===== src/rtl/mem_access_stage.sv =====
// Memory-access pipeline stage between EX and writeback: one-cycle pass-through for
// non-memory ops, req/ack handshake with bus timeout for LOAD/STORE.
module mem_access_stage #(
  parameter int unsigned           DATA_W         = 16,
  parameter int unsigned           ADDR_W         = 16,
  parameter int unsigned           REG_IDX_W      = 5,
  parameter int unsigned           CTRL_W         = 4,
  parameter logic [CTRL_W-1:0]     LOAD_OP        = 4'b1100,
  parameter logic [CTRL_W-1:0]     STORE_OP       = 4'b1110,
  parameter int unsigned           TIMEOUT_CYCLES = 16
) (
  input  logic                 clk,
  input  logic                 rst_n,
  input  logic                 ex_valid,
  input  logic [CTRL_W-1:0]    control_ex,
  input  logic [DATA_W-1:0]    result_ex,
  input  logic [DATA_W-1:0]    reg_data_ex,
  input  logic [REG_IDX_W-1:0] dest_reg_index_ex,
  input  logic                 dest_reg_write_en_ex,
  output logic                 stall_ex,
  output logic                 mem_req,
  output logic                 mem_we,
  output logic [ADDR_W-1:0]    address_to_memory,
  output logic [DATA_W-1:0]    data_to_memory,
  input  logic                 mem_ack,
  input  logic [DATA_W-1:0]    data_from_memory,
  output logic                 ma_valid,
  output logic [CTRL_W-1:0]    control_ma,
  output logic [DATA_W-1:0]    result_ma,
  output logic [DATA_W-1:0]    data_ma,
  output logic [REG_IDX_W-1:0] dest_reg_index_ma,
  output logic                 dest_reg_write_en_ma,
  output logic                 mem_err_ma
);

  localparam int unsigned CNT_W = (TIMEOUT_CYCLES > 0) ? $clog2(TIMEOUT_CYCLES + 1) : 1;
  localparam logic [CNT_W-1:0] LAST_CNT =
    CNT_W'((TIMEOUT_CYCLES == 0) ? 0 : TIMEOUT_CYCLES - 1);

  typedef enum logic {IDLE, ACCESS} state_t;

  state_t                 state, state_nxt;
  logic [CNT_W-1:0]       cnt;
  logic                   is_mem_op;
  logic                   timeout_hit;
  logic                   accept_mem, accept_pass, complete_ack, complete_abort;

  logic [CTRL_W-1:0]      lat_control;
  logic [DATA_W-1:0]      lat_result;
  logic [REG_IDX_W-1:0]   lat_index;
  logic                   lat_write_en;
  logic                   lat_store;

  assign stall_ex = (state == ACCESS);

  always_ff @(posedge clk) begin
    if (!rst_n) state <= IDLE;
    else        state <= state_nxt;
  end

  always_comb begin
    state_nxt      = state;
    accept_mem     = 1'b0;
    accept_pass    = 1'b0;
    complete_ack   = 1'b0;
    complete_abort = 1'b0;
    is_mem_op      = (control_ex == LOAD_OP) || (control_ex == STORE_OP);
    timeout_hit    = (TIMEOUT_CYCLES != 0) && (cnt == LAST_CNT);
    case (state)
      IDLE: begin
        if (ex_valid) begin
          if (is_mem_op) begin
            accept_mem = 1'b1;
            state_nxt  = ACCESS;
          end else begin
            accept_pass = 1'b1;
          end
        end
      end
      ACCESS: begin
        // Ack wins over a timeout landing on the same edge.
        if (mem_ack) begin
          complete_ack = 1'b1;
          state_nxt    = IDLE;
        end else if (timeout_hit) begin
          complete_abort = 1'b1;
          state_nxt      = IDLE;
        end
      end
      default: state_nxt = IDLE;
    endcase
  end

  // Counts ACCESS cycles without ack; saturates instead of wrapping.
  always_ff @(posedge clk) begin
    if (!rst_n)                            cnt <= '0;
    else if (accept_mem)                   cnt <= '0;
    else if (state == ACCESS && cnt != '1) cnt <= cnt + 1'b1;
  end

  always_ff @(posedge clk) begin
    if (!rst_n) begin
      mem_req           <= 1'b0;
      mem_we            <= 1'b0;
      address_to_memory <= '0;
      data_to_memory    <= '0;
      lat_control       <= '0;
      lat_result        <= '0;
      lat_index         <= '0;
      lat_write_en      <= 1'b0;
      lat_store         <= 1'b0;
    end else if (accept_mem) begin
      mem_req           <= 1'b1;
      mem_we            <= (control_ex == STORE_OP);
      address_to_memory <= result_ex[ADDR_W-1:0];
      data_to_memory    <= reg_data_ex;
      lat_control       <= control_ex;
      lat_result        <= result_ex;
      lat_index         <= dest_reg_index_ex;
      lat_write_en      <= dest_reg_write_en_ex;
      lat_store         <= (control_ex == STORE_OP);
    end else if (complete_ack || complete_abort) begin
      mem_req           <= 1'b0;
    end
  end

  always_ff @(posedge clk) begin
    if (!rst_n) begin
      ma_valid             <= 1'b0;
      control_ma           <= '0;
      result_ma            <= '0;
      data_ma              <= '0;
      dest_reg_index_ma    <= '0;
      dest_reg_write_en_ma <= 1'b0;
      mem_err_ma           <= 1'b0;
    end else begin
      ma_valid <= accept_pass || complete_ack || complete_abort;
      if (accept_pass) begin
        control_ma           <= control_ex;
        result_ma            <= result_ex;
        data_ma              <= '0;
        dest_reg_index_ma    <= dest_reg_index_ex;
        dest_reg_write_en_ma <= dest_reg_write_en_ex;
        mem_err_ma           <= 1'b0;
      end else if (complete_ack) begin
        control_ma           <= lat_control;
        result_ma            <= lat_result;
        data_ma              <= lat_store ? '0 : data_from_memory;
        dest_reg_index_ma    <= lat_index;
        dest_reg_write_en_ma <= lat_write_en && !lat_store;
        mem_err_ma           <= 1'b0;
      end else if (complete_abort) begin
        control_ma           <= lat_control;
        result_ma            <= lat_result;
        data_ma              <= '0;
        dest_reg_index_ma    <= lat_index;
        dest_reg_write_en_ma <= 1'b0;
        mem_err_ma           <= 1'b1;
      end
    end
  end

endmodule


===== config.mk =====
export PLATFORM = asap7
export DESIGN_NAME = mem_access_stage
export DESIGN_NICKNAME = d
export VERILOG_FILES = /design/src/rtl/mem_access_stage.sv
export SDC_FILE = /design/constraint.sdc
export NUM_CORES = 1
export LEC_CHECK = 0
export BUFFER_PORTS_ARGS = -buffer_cell BUFx2_ASAP7_75t_R
export CORE_MARGIN = 1
export CORE_UTILIZATION = 34
export CORNER = WC
export DETAILED_ROUTE_END_ITERATION = 16
export PLACE_DENSITY = 0.67
export SYNTH_ARGS = -nofsm -noshare
export SYNTH_HDL_FRONTEND = slang
export SYNTH_SLANG_ARGS = --single-unit

===== constraint.sdc =====
# times in ps, capacitances in fF
create_clock -name clk -period 990 [get_ports clk]
set_clock_uncertainty 20 [all_clocks]
set_input_delay 198 -clock clk [delete_from_list [all_inputs] [get_ports clk]]
set_output_delay 198 -clock clk [all_outputs]
set_load 0.5 [all_outputs]

==> flow_metrics.py, run 1 <==
metrics = {
    "synthesis": {
        "post_synth_instance_area_um2": 63.2,
        "synth_top_area_cell": "DFFHQNx1_ASAP7_75t_R",
        "synth_ff_type": "DFFHQNx1_ASAP7_75t_R",
        "synthesis.nets": 575,
        "post_synth_most_frequent_cells": "DFFHQNx1_ASAP7_75t_R (94), NAND2x1_ASAP7_75t_R (90), INVx1_ASAP7_75t_R (89), BUFx2_ASAP7_75t_R (71), OA211x2_ASAP7_75t_R (45)",
        "cell_with_the_most_instances_after_synthesis": "DFFHQNx1_ASAP7_75t_R",
        "cells_after_synthesis": 513,
        "yosys_warnings": 1,
        "part_of_the_yosys_area_used_for_sequential_elements_pct": 43.4,
        "synth-async-reset-ratio_pct": 0,
        "syn_area_per_cell_um2": 0.123,
        "synth.distinct_cells": 29,
        "synth_area_leaders": "DFFHQNx1_ASAP7_75t_R (43%), NAND2x1_ASAP7_75t_R (12%), OA211x2_ASAP7_75t_R (8.3%), BUFx2_ASAP7_75t_R (8.2%), INVx1_ASAP7_75t_R (6.2%)",
        "synth-seq-cells": 94,
        "synth_top_area_share_pct": 43.4,
    },
    "critical_path": {
        "regToRegStartpoint": "stall_ex$_SDFF_PN0_",
        "endpoint_kind": "flip-flop",
        "cp-start-kind": "flip-flop",
        "critical_path_maximum_fanout": 27,
        "regToRegSetupSlack_ps": 425,
        "worst-endpoint-arrival_ps": 617,
        "critPathLaunch": "stall_ex$_SDFF_PN0_",
        "path_class": "reg2reg",
        "worstPathRequired_ps": 1042,
    },
    "layout": {
        "num_antenna_cells": 0,
        "design.final.nets": 634,
        "area.sequential_um2": 27.4,
        "drive_above_1_share_pct": 40.9,
        "design_area_um2": 70.3,
        "flow.area_growth_from_synthesis_pct": 11.3,
        "fill_cells": 889,
        "final_util_pct": 38.3,
        "area_of_the_multi_input_gates_um2": 24.1,
    },
    "timing": {
        "tightestPinTransition_ps": 228,
        "timing.final.max_slew_violations": 0,
        "worst_slew_margin_rel_pct": 28.9,
        "setup_repair_after_global_routing_missed_its_margin": "no",
        "clock.fmax_mhz": 1770,
        "layout_worst_path_cycle_share_pct": 57.1,
        "timing.hold.ws_ps": 63.7,
        "totalNegativeSetupSlack_ps": 0,
        "final.min_clock_period_ps": 565,
        "report.final.hold_viol_count": 0,
        "setup_viol": 0,
    },
    "floorplanning": {
        "start_util_pct": 34.4,
        "row_count": 50,
        "core_area_um2": 184,
        "die-area_um2": 244,
        "die_h_um": 15.6,
        "die_w_um": 15.6,
        "io_pins": 141,
    },
    "clocking": {
        "post-cts-setup-buffers": 0,
        "hold_buffers": 0,
        "numCtsBuffers": 9,
        "clock_sink_count": 94,
        "cts_tree": "built",
        "clock_input_transition_at_the_sequential_cells_of_the_worst_setup_and_hold_paths_ps": 40,
        "clk_latency_ps": 94,
        "cts_buffer_depth": 2,
        "clock_tree.htree_level_count": 3,
        "cts.repair.resized": 0,
        "clock-root-buffer": "BUFx4_ASAP7_75t_R",
    },
    "routing": {
        "dr.first_iter.drc_count": 69,
        "detail_route.first_pass.iterations": 4,
        "dr_total_vias": 4334,
        "drt-vias-per-instance": 6.42,
        "post-route-drc-count": 0,
        "drt_wl_total_um": 1300,
        "antenna_violating_nets_post_route": 0,
        "routedWlPerCell_um": 1.93,
    },
    "place": {
        "portBuffers": 140,
        "finalWeightedCongestion": 0.532,
        "dpl_cell_area_um2": 68.9,
        "dpl.hpwl_um": 914,
    },
    "grt": {
        "grt_start_max_net_pins": 57,
        "global_route.overflow_total": 0,
        "grt.total_usage_pct": 6.52,
        "first_pass_grt_wire_length_um": 2040,
        "first_global_vias": 4158,
    },
    "power": {
        "p_per_area_nw_per_um2": 2300,
        "pwr-share-seq_pct": 59.1,
        "internal_power_uw": 122,
        "netSwitchingFraction_pct": 23.8,
        "ir_drop_v": 0.000705,
        "p_leak_uw": 0.912,
        "clock_power_share_pct": 28.6,
        "p_switching_uw": 38.4,
        "comb_power_share_pct": 12.4,
    },
    "outcome": {
        "status": "finished clean",
    },
    "worst_hold_path": {
        "worstHoldPathType": "reg2reg",
        "hold_start": "lat_control[2]$_SDFFE_PN0P_",
    },
    "flow_run": {
        "maxCapViolations": 0,
    },
}
power by group through the flow:
| stage | combinational (uW) | clock [uW] | sequential, uW |
|---|---|---|---|
| floorplan | 15.8 | 0 | 98.7 |
| global placement | 19.7 | 0 | 99.0 |
| detailed placement | 20.0 | 0 | 99.1 |
| CTS | 20.2 | 47.3 | 95.4 |
| global route | 21.2 | 50.2 | 95.5 |
| finish | 19.9 | 46.1 | 95.4 |
critical path, stage by stage (launching register included):
cell	delay, ps
DFFHQNx1_ASAP7_75t_R	140
OR5x2_ASAP7_75t_R	110
OA22x2_ASAP7_75t_R	92
BUFx2_ASAP7_75t_R	100
NAND2x1_ASAP7_75t_R	33
AO32x1_ASAP7_75t_R	40
worst paths after layout:
check                                                   end  cells after the start
worst max register to register    result_ma[8]$_SDFFE_PN0P_                      5
worst min-delay path            lat_control[2]$_SDFFE_PN0P_                      1
worst max-delay path              result_ma[8]$_SDFFE_PN0P_                      5
worst min register to register  lat_control[2]$_SDFFE_PN0P_                      1
stage by stage:
stage               power (uW)  setup WS [ps]  instances
finish                     161            425        675
global route               167            404        675
detailed placement         119            393        661
global placement           119            402        661
CTS                        163            422        675
floorplan                  114            482        513
area by class of cell:
type | count | share of cell area (%)
clock buffers | 13 | 1.91
repair buffers | 145 | 15.1
flip-flops and latches | 94 | 39.0
clock inverters | 1 | 0.104
well taps | 100 | 4.15
inverters | 89 | 5.54
multi-input cells | 233 | 34.2
layout by cell type, fill, tap and decap left out, types with 2 or more instances in the layout:
| cell | instances |
|---|---|
| BUFx2_ASAP7_75t_R | 147 |
| OA21x2_ASAP7_75t_R | 3 |
| AO32x1_ASAP7_75t_R | 23 |
| OA211x2_ASAP7_75t_R | 45 |
| AND4x1_ASAP7_75t_R | 4 |
| AO21x1_ASAP7_75t_R | 5 |
| NAND2x1_ASAP7_75t_R | 90 |
| AND3x1_ASAP7_75t_R | 4 |
| DFFHQNx1_ASAP7_75t_R | 94 |
| OR3x1_ASAP7_75t_R | 3 |
| AOI221x1_ASAP7_75t_R | 2 |
| BUFx4_ASAP7_75t_R | 9 |
| AND2x2_ASAP7_75t_R | 21 |
| NOR2x1_ASAP7_75t_R | 3 |
| INVx1_ASAP7_75t_R | 89 |
| AOI21x1_ASAP7_75t_R | 3 |
| AO22x1_ASAP7_75t_R | 17 |
per-layer routing:
| metal | track usage [%] | routed length, um | up-vias |
|---|---|---|---|
| M1 | - | - | 1713 |
| M2 | 15.0 | 526 | 2244 |
| M3 | 11.8 | 568 | 293 |
| M4 | 2.74 | 139 | 84 |
| M5 | 2.54 | 68 | 0 |
| M6 | 0 | 0 | 0 |
| M7 | 0 | 0 | - |
registers in the layout, summed over array words and instances, names as in the netlist, 4 cells and up:
name               flops
dest_reg_index_ma      5
data_ma               16
lat_index              5
cnt                    5
result_ma             16
data_to_memory        16
control_ma             4
lat_result            16
lat_control            4
cell families (layout without fill, tap and decap cells):
kind of cell	count (synthesis)	count (layout)	synth area share, %
buffers and inverters	186	248	18.5
AND/OR/NAND/NOR	130	130	18.3
AO/OA/AOI/OAI	103	103	19.8
flip-flops	94	94	43.4
Power figures use the tool's default switching activity.
==> run 2, diff against run 1 <==
Settings changed: PLACE_DENSITY 0.67 to 0.69.
Clock period 990 ps to 485 ps, I/O delays scaled along.
==> run 2 against run 1 <==
Die area unchanged. Cell count is 1.0% higher. Largest power group unchanged. Non-clock buffer count is 5 higher. Via count fell by 0.85%. Combinational power is 110% higher. Critical path depth down 2. Sequential cell count stayed put.
==> flow_metrics.py, run 2 (synthesis gave the netlist of run 1 again) <==
metrics = {
    "outcome": {
        "status": "finished clean",
    },
    "timing": {
        "timing.final.max_slew_violations": 0,
        "worst_slew_margin_rel_pct": 50.5,
        "setup_ws_ps": 45.6,
        "report.final.hold_viol_count": 0,
        "final.min_clock_period_ps": 439,
        "layout_worst_path_cycle_share_pct": 90.6,
        "setup_viol": 0,
        "totalNegativeSetupSlack_ps": 0,
        "tightestPinTransition_ps": 158,
        "clock.fmax_mhz": 2280,
        "setup_repair_after_global_routing_missed_its_margin": "no",
    },
    "critical_path": {
        "cp.buffers_inverters": 3,
        "reg2reg_depth": 5,
        "cp-start-kind": "flip-flop",
        "regToRegStartpoint": "cnt[0]$_SDFFE_PP0P_",
        "critPathMostFrequentCell": "BUFx2_ASAP7_75t_R",
        "worstPathRequired_ps": 368,
        "worst-endpoint-arrival_ps": 322,
        "endpoint_kind": "output pin",
        "path_class": "reg2out",
        "critPathTopFamily": "buffers and inverters",
        "reg2reg_to": "result_ma[4]$_SDFFE_PN0P_",
        "regToRegSetupSlack_ps": 49,
        "crit_path_cell_trace": "BUFx2 -> INVx1 -> BUFx2",
        "critical_path_maximum_fanout": 8,
        "worst_path_max_delay_cell": "DFFHQNx1_ASAP7_75t_R",
        "crit_path_max_incr_delay_ps": 108,
    },
    "grt": {
        "grt.total_usage_pct": 6.41,
        "grt_start_max_net_pins": 47,
        "global_route.overflow_total": 0,
        "first_global_vias": 4267,
        "first_pass_grt_wire_length_um": 2010,
    },
    "power": {
        "pwr-share-seq_pct": 56.1,
        "p_per_area_nw_per_um2": 4840,
        "p_leak_uw": 0.940,
        "p_total_uw": 346,
        "p_switching_uw": 83.0,
        "ir_drop_v": 0.00152,
        "comb_power_share_pct": 11.8,
        "netSwitchingFraction_pct": 24.0,
        "internal_power_uw": 262,
        "clock_power_share_pct": 32.1,
    },
    "floorplanning": {
        "start_util_pct": 34.4,
        "die_h_um": 15.6,
        "io_pins": 141,
        "die-area_um2": 244,
        "die_w_um": 15.6,
        "core_area_um2": 184,
        "row_count": 50,
    },
    "clocking": {
        "clk_latency_ps": 94,
        "post-cts-setup-buffers": 0,
        "hold_buffers": 0,
        "cts_tree": "built",
        "clock-root-buffer": "BUFx4_ASAP7_75t_R",
        "clock_tree.htree_level_count": 3,
        "cts.repair.resized": 0,
        "cts_buffer_depth": 2,
        "clock_input_transition_at_the_sequential_cells_of_the_worst_setup_and_hold_paths_ps": 45,
        "numCtsBuffers": 9,
        "clock_sink_count": 94,
    },
    "place": {
        "portBuffers": 140,
        "finalWeightedCongestion": 0.542,
        "dpl.hpwl_um": 948,
        "dpl_cell_area_um2": 69.6,
        "place_ws_ps": 52.6,
    },
    "layout": {
        "final_common_cell": "BUFx2_ASAP7_75t_R",
        "flow.area_growth_from_synthesis_pct": 13.0,
        "design.final.nets": 639,
        "final_util_pct": 38.9,
        "num_antenna_cells": 0,
        "drive_above_1_share_pct": 41.6,
        "mostFrequentLayoutCells": "BUFx2_ASAP7_75t_R (144), DFFHQNx1_ASAP7_75t_R (94), NAND2x1_ASAP7_75t_R (90), INVx1_ASAP7_75t_R (89), OA211x2_ASAP7_75t_R (45)",
        "design_area_um2": 71.4,
    },
    "routing": {
        "antenna_violating_nets_post_route": 0,
        "dr_total_vias": 4297,
        "post-route-drc-count": 0,
        "dr.first_iter.drc_count": 69,
        "routedWlPerCell_um": 1.90,
        "detail_route.first_pass.iterations": 4,
        "drt_wl_total_um": 1290,
        "drt-vias-per-instance": 6.30,
    },
    "worst_hold_path": {
        "min_delay_path_depth": 2,
        "worstHoldPathType": "in2reg",
        "min_to": "dest_reg_index_ma[1]$_SDFFE_PN0P_",
        "hold_start": "dest_reg_index_ex[1]",
    },
    "flow_run": {
        "maxCapViolations": 0,
    },
}
-- run 2: worst max-delay path by stage --
stage | start | endpoint | slack (ps) | cells after the start
2_1_floorplan | cnt[0]$_SDFFE_PP0P_ | result_ma[13]$_SDFFE_PN0P_ | 55 | 7
3_5_place_dp | ex_valid | cnt[1]$_SDFFE_PP0P_ | 53 | 6
6_report | stall_ex$_SDFF_PN0_ | stall_ex | 46 | 3
5_1_grt | stall_ex$_SDFF_PN0_ | stall_ex | 28 | 3
4_1_cts | stall_ex$_SDFF_PN0_ | stall_ex | 41 | 3
3_3_place_gp | ex_valid | cnt[1]$_SDFFE_PP0P_ | 58 | 6
-- run 2: final cells by class --
type / instances / area [um2]
Timing Repair Buffer: 150 / 11.3
Sequential cell: 94 / 27.4
Inverter: 89 / 3.89
Multi-Input combinational cell: 233 / 24.1
Fill cell: 888 / 112
Tap cell: 100 / 2.92
Clock buffer: 13 / 1.60
Clock inverter: 3 / 0.277
-- run 2: metal layers --
layer	vias up	global-route usage [%]	wire length (um)
M5	0	2.90	82
M1	1725	-	-
M7	-	0	0
M3	247	12.1	585
M2	2232	13.8	504
M6	0	0	0
M4	93	2.75	120
-- run 2: power groups by stage --
| stage | Combinational (uW) | Sequential [uW] | Clock (uW) |
|---|---|---|---|
| 4_1_cts | 41.4 | 194 | 113 |
| 3_3_place_gp | 40.5 | 202 | 0 |
| 5_1_grt | 43.5 | 194 | 118 |
| 3_5_place_dp | 41.2 | 202 | 0 |
| 2_1_floorplan | 31.6 | 201 | 0 |
| 6_report | 41.0 | 194 | 111 |
-- run 2: metrics by stage --
step	instances	hold WS [ps]
finish	682	7.61
CTS	682	4.38
detailed placement	666	64.4
floorplan	513	60.8
global placement	666	64.6
global route	682	0.0780
==> run 3, diff against run 2 <==
Settings changed: CORE_UTILIZATION 34 to 57, PLACE_DENSITY 0.69 to 0.95.
Clock period 485 ps to 570 ps, I/O delays scaled along.
==> run 3 against run 2 <==
Cell count fell by 4.1%. Sequential cell count did not move. Sequential share of layout area rose by 0.71 points. Utilization rose by 26 points. Power fell by 17%. Cell area fell by 1.8%. Critical endpoint is now result_ma[1]$_SDFFE_PN0P_. Worst hold slack improved by 4.5 ps. Routed wire length fell by 4.4%. Critical path type is now reg2reg. Combinational power fell by 17%.
==> flow_metrics.py, run 3 (synthesis gave the netlist of run 1 again) <==
metrics = {
    "critical_path": {
        "worstPathRequired_ps": 629,
        "critical_path_maximum_fanout": 22,
        "reg2reg_depth": 5,
        "endpoint_kind": "flip-flop",
        "crit_path_max_incr_delay_ps": 119,
        "worst_path_max_delay_cell": "DFFHQNx1_ASAP7_75t_R",
        "crit_path_cell_trace": "OR5x2 -> OA22x2 -> BUFx6f -> NAND2x1 -> AO32x1",
        "path_class": "reg2reg",
        "worst-endpoint-arrival_ps": 540,
        "cp-start-kind": "flip-flop",
    },
    "routing": {
        "routedWlPerCell_um": 1.89,
        "drt-vias-per-instance": 6.65,
        "post-route-drc-count": 0,
        "dr.first_iter.drc_count": 176,
        "dr_total_vias": 4351,
        "antenna_violating_nets_post_route": 0,
        "drt_wl_total_um": 1240,
        "detail_route.first_pass.iterations": 4,
    },
    "layout": {
        "flow.area_growth_from_synthesis_pct": 11.0,
        "area_of_the_multi_input_gates_um2": 24.1,
        "mostFrequentLayoutCells": "BUFx2_ASAP7_75t_R (154), DFFHQNx1_ASAP7_75t_R (94), NAND2x1_ASAP7_75t_R (90), INVx1_ASAP7_75t_R (89), OA211x2_ASAP7_75t_R (45)",
        "area.sequential_um2": 27.4,
        "drive_above_1_share_pct": 41.2,
        "num_antenna_cells": 0,
        "fill_cells": 546,
        "design.final.nets": 635,
        "final_common_cell": "BUFx2_ASAP7_75t_R",
    },
    "flow_run": {
        "maxCapViolations": 0,
    },
    "clocking": {
        "post-cts-setup-buffers": 0,
        "hold_buffers": 0,
        "clock_input_transition_at_the_sequential_cells_of_the_worst_setup_and_hold_paths_ps": 69,
        "clk_latency_ps": 101,
        "cts_tree": "built",
        "clock_tree.htree_level_count": 3,
        "cts.repair.resized": 0,
        "clock_sink_count": 94,
        "numCtsBuffers": 9,
        "cts_buffer_depth": 2,
        "clock-root-buffer": "BUFx2_ASAP7_75t_R",
    },
    "outcome": {
        "status": "finished clean",
    },
    "grt": {
        "grt_start_max_net_pins": 73,
        "first_pass_grt_wire_length_um": 1950,
        "global_route.overflow_total": 0,
        "first_global_vias": 4205,
        "grt.total_usage_pct": 9.64,
    },
    "floorplanning": {
        "io_pins": 141,
        "die_w_um": 12.5,
        "die_h_um": 12.5,
        "row_count": 38,
        "core_area_um2": 107,
        "die-area_um2": 157,
        "start_util_pct": 58.8,
    },
    "timing": {
        "clock.fmax_mhz": 2080,
        "final.min_clock_period_ps": 480,
        "worst_slew_margin_rel_pct": 38.3,
        "setup_repair_after_global_routing_missed_its_margin": "no",
        "timing.final.max_slew_violations": 0,
        "tightestPinTransition_ps": 197,
        "setup_ws_ps": 89.7,
        "totalNegativeSetupSlack_ps": 0,
        "setup_viol": 0,
        "report.final.hold_viol_count": 0,
        "layout_worst_path_cycle_share_pct": 84.3,
    },
    "power": {
        "ir_drop_v": 0.00295,
        "p_per_area_nw_per_um2": 4120,
        "p_leak_uw": 0.925,
    },
    "place": {
        "portBuffers": 140,
        "dpl.hpwl_um": 900,
        "place_ws_ps": 103,
        "finalWeightedCongestion": 0.525,
    },
    "worst_hold_path": {
        "worstHoldPathType": "in2reg",
        "min_delay_path_depth": 2,
    },
}
## run 3: critical path: cells and delay by family (launching register included)
kind,cells,cell delay (ps)
buf+inv,1,63
flops,1,119
compound gates,2,119
simple gates,2,129
## run 3: layout make-up
cell class                 count  share of cell area [%]
clock inverter                 1                   0.104
timing repair buffer         146                    15.4
multi-input combinational    233                    34.3
sequential                    94                    39.1
tap                           76                    3.16
clock buffer                  15                    2.39
inverter                      89                    5.55
## run 3: worst paths after layout
check	startpoint	endpoint	slack [ps]
min reg2reg	lat_control[3]$_SDFFE_PN0P_	lat_control[3]$_SDFFE_PN0P_	65
max	cnt[1]$_SDFFE_PP0P_	result_ma[1]$_SDFFE_PN0P_	90
min	result_ex[8]	result_ma[8]$_SDFFE_PN0P_	12
max reg2reg	cnt[1]$_SDFFE_PP0P_	result_ma[1]$_SDFFE_PN0P_	90
## run 3: stage by stage
step                      total power [uW]  hold slack [ps]  utilization [%]  instances  instance area, um2
final                                  289             12.2             65.3        654                70.1
after global routing                   296             3.98             65.3        654                70.1
after CTS                              289             10.1             65.3        654                70.1
after detailed placement               206             65.5             63.6        638                68.4
after global placement                 205             64.2             63.6        638                68.4
after floorplan                        198             60.8                -        513                63.2
## run 3: per-layer routing
metal	share of wire (%)	vias up	GRT usage, %	wire length (um)
M7	0	-	0	0
M6	0	0	0	0
M5	6.2	0	4.33	77
M4	12	88	3.33	147
M3	48	317	18.9	589
M2	34	2229	20.9	421
M1	-	1717	-	-
## run 3: where the power goes
| part | total [uW] | switching [uW] | leakage, uW | internal [uW] |
|---|---|---|---|---|
| sequential | 165 | 4.41 | 0.246 | 161 |
| combinational | 34.2 | 15.0 | 0.650 | 18.6 |
| clock | 89.2 | 48.9 | 0.0293 | 40.2 |
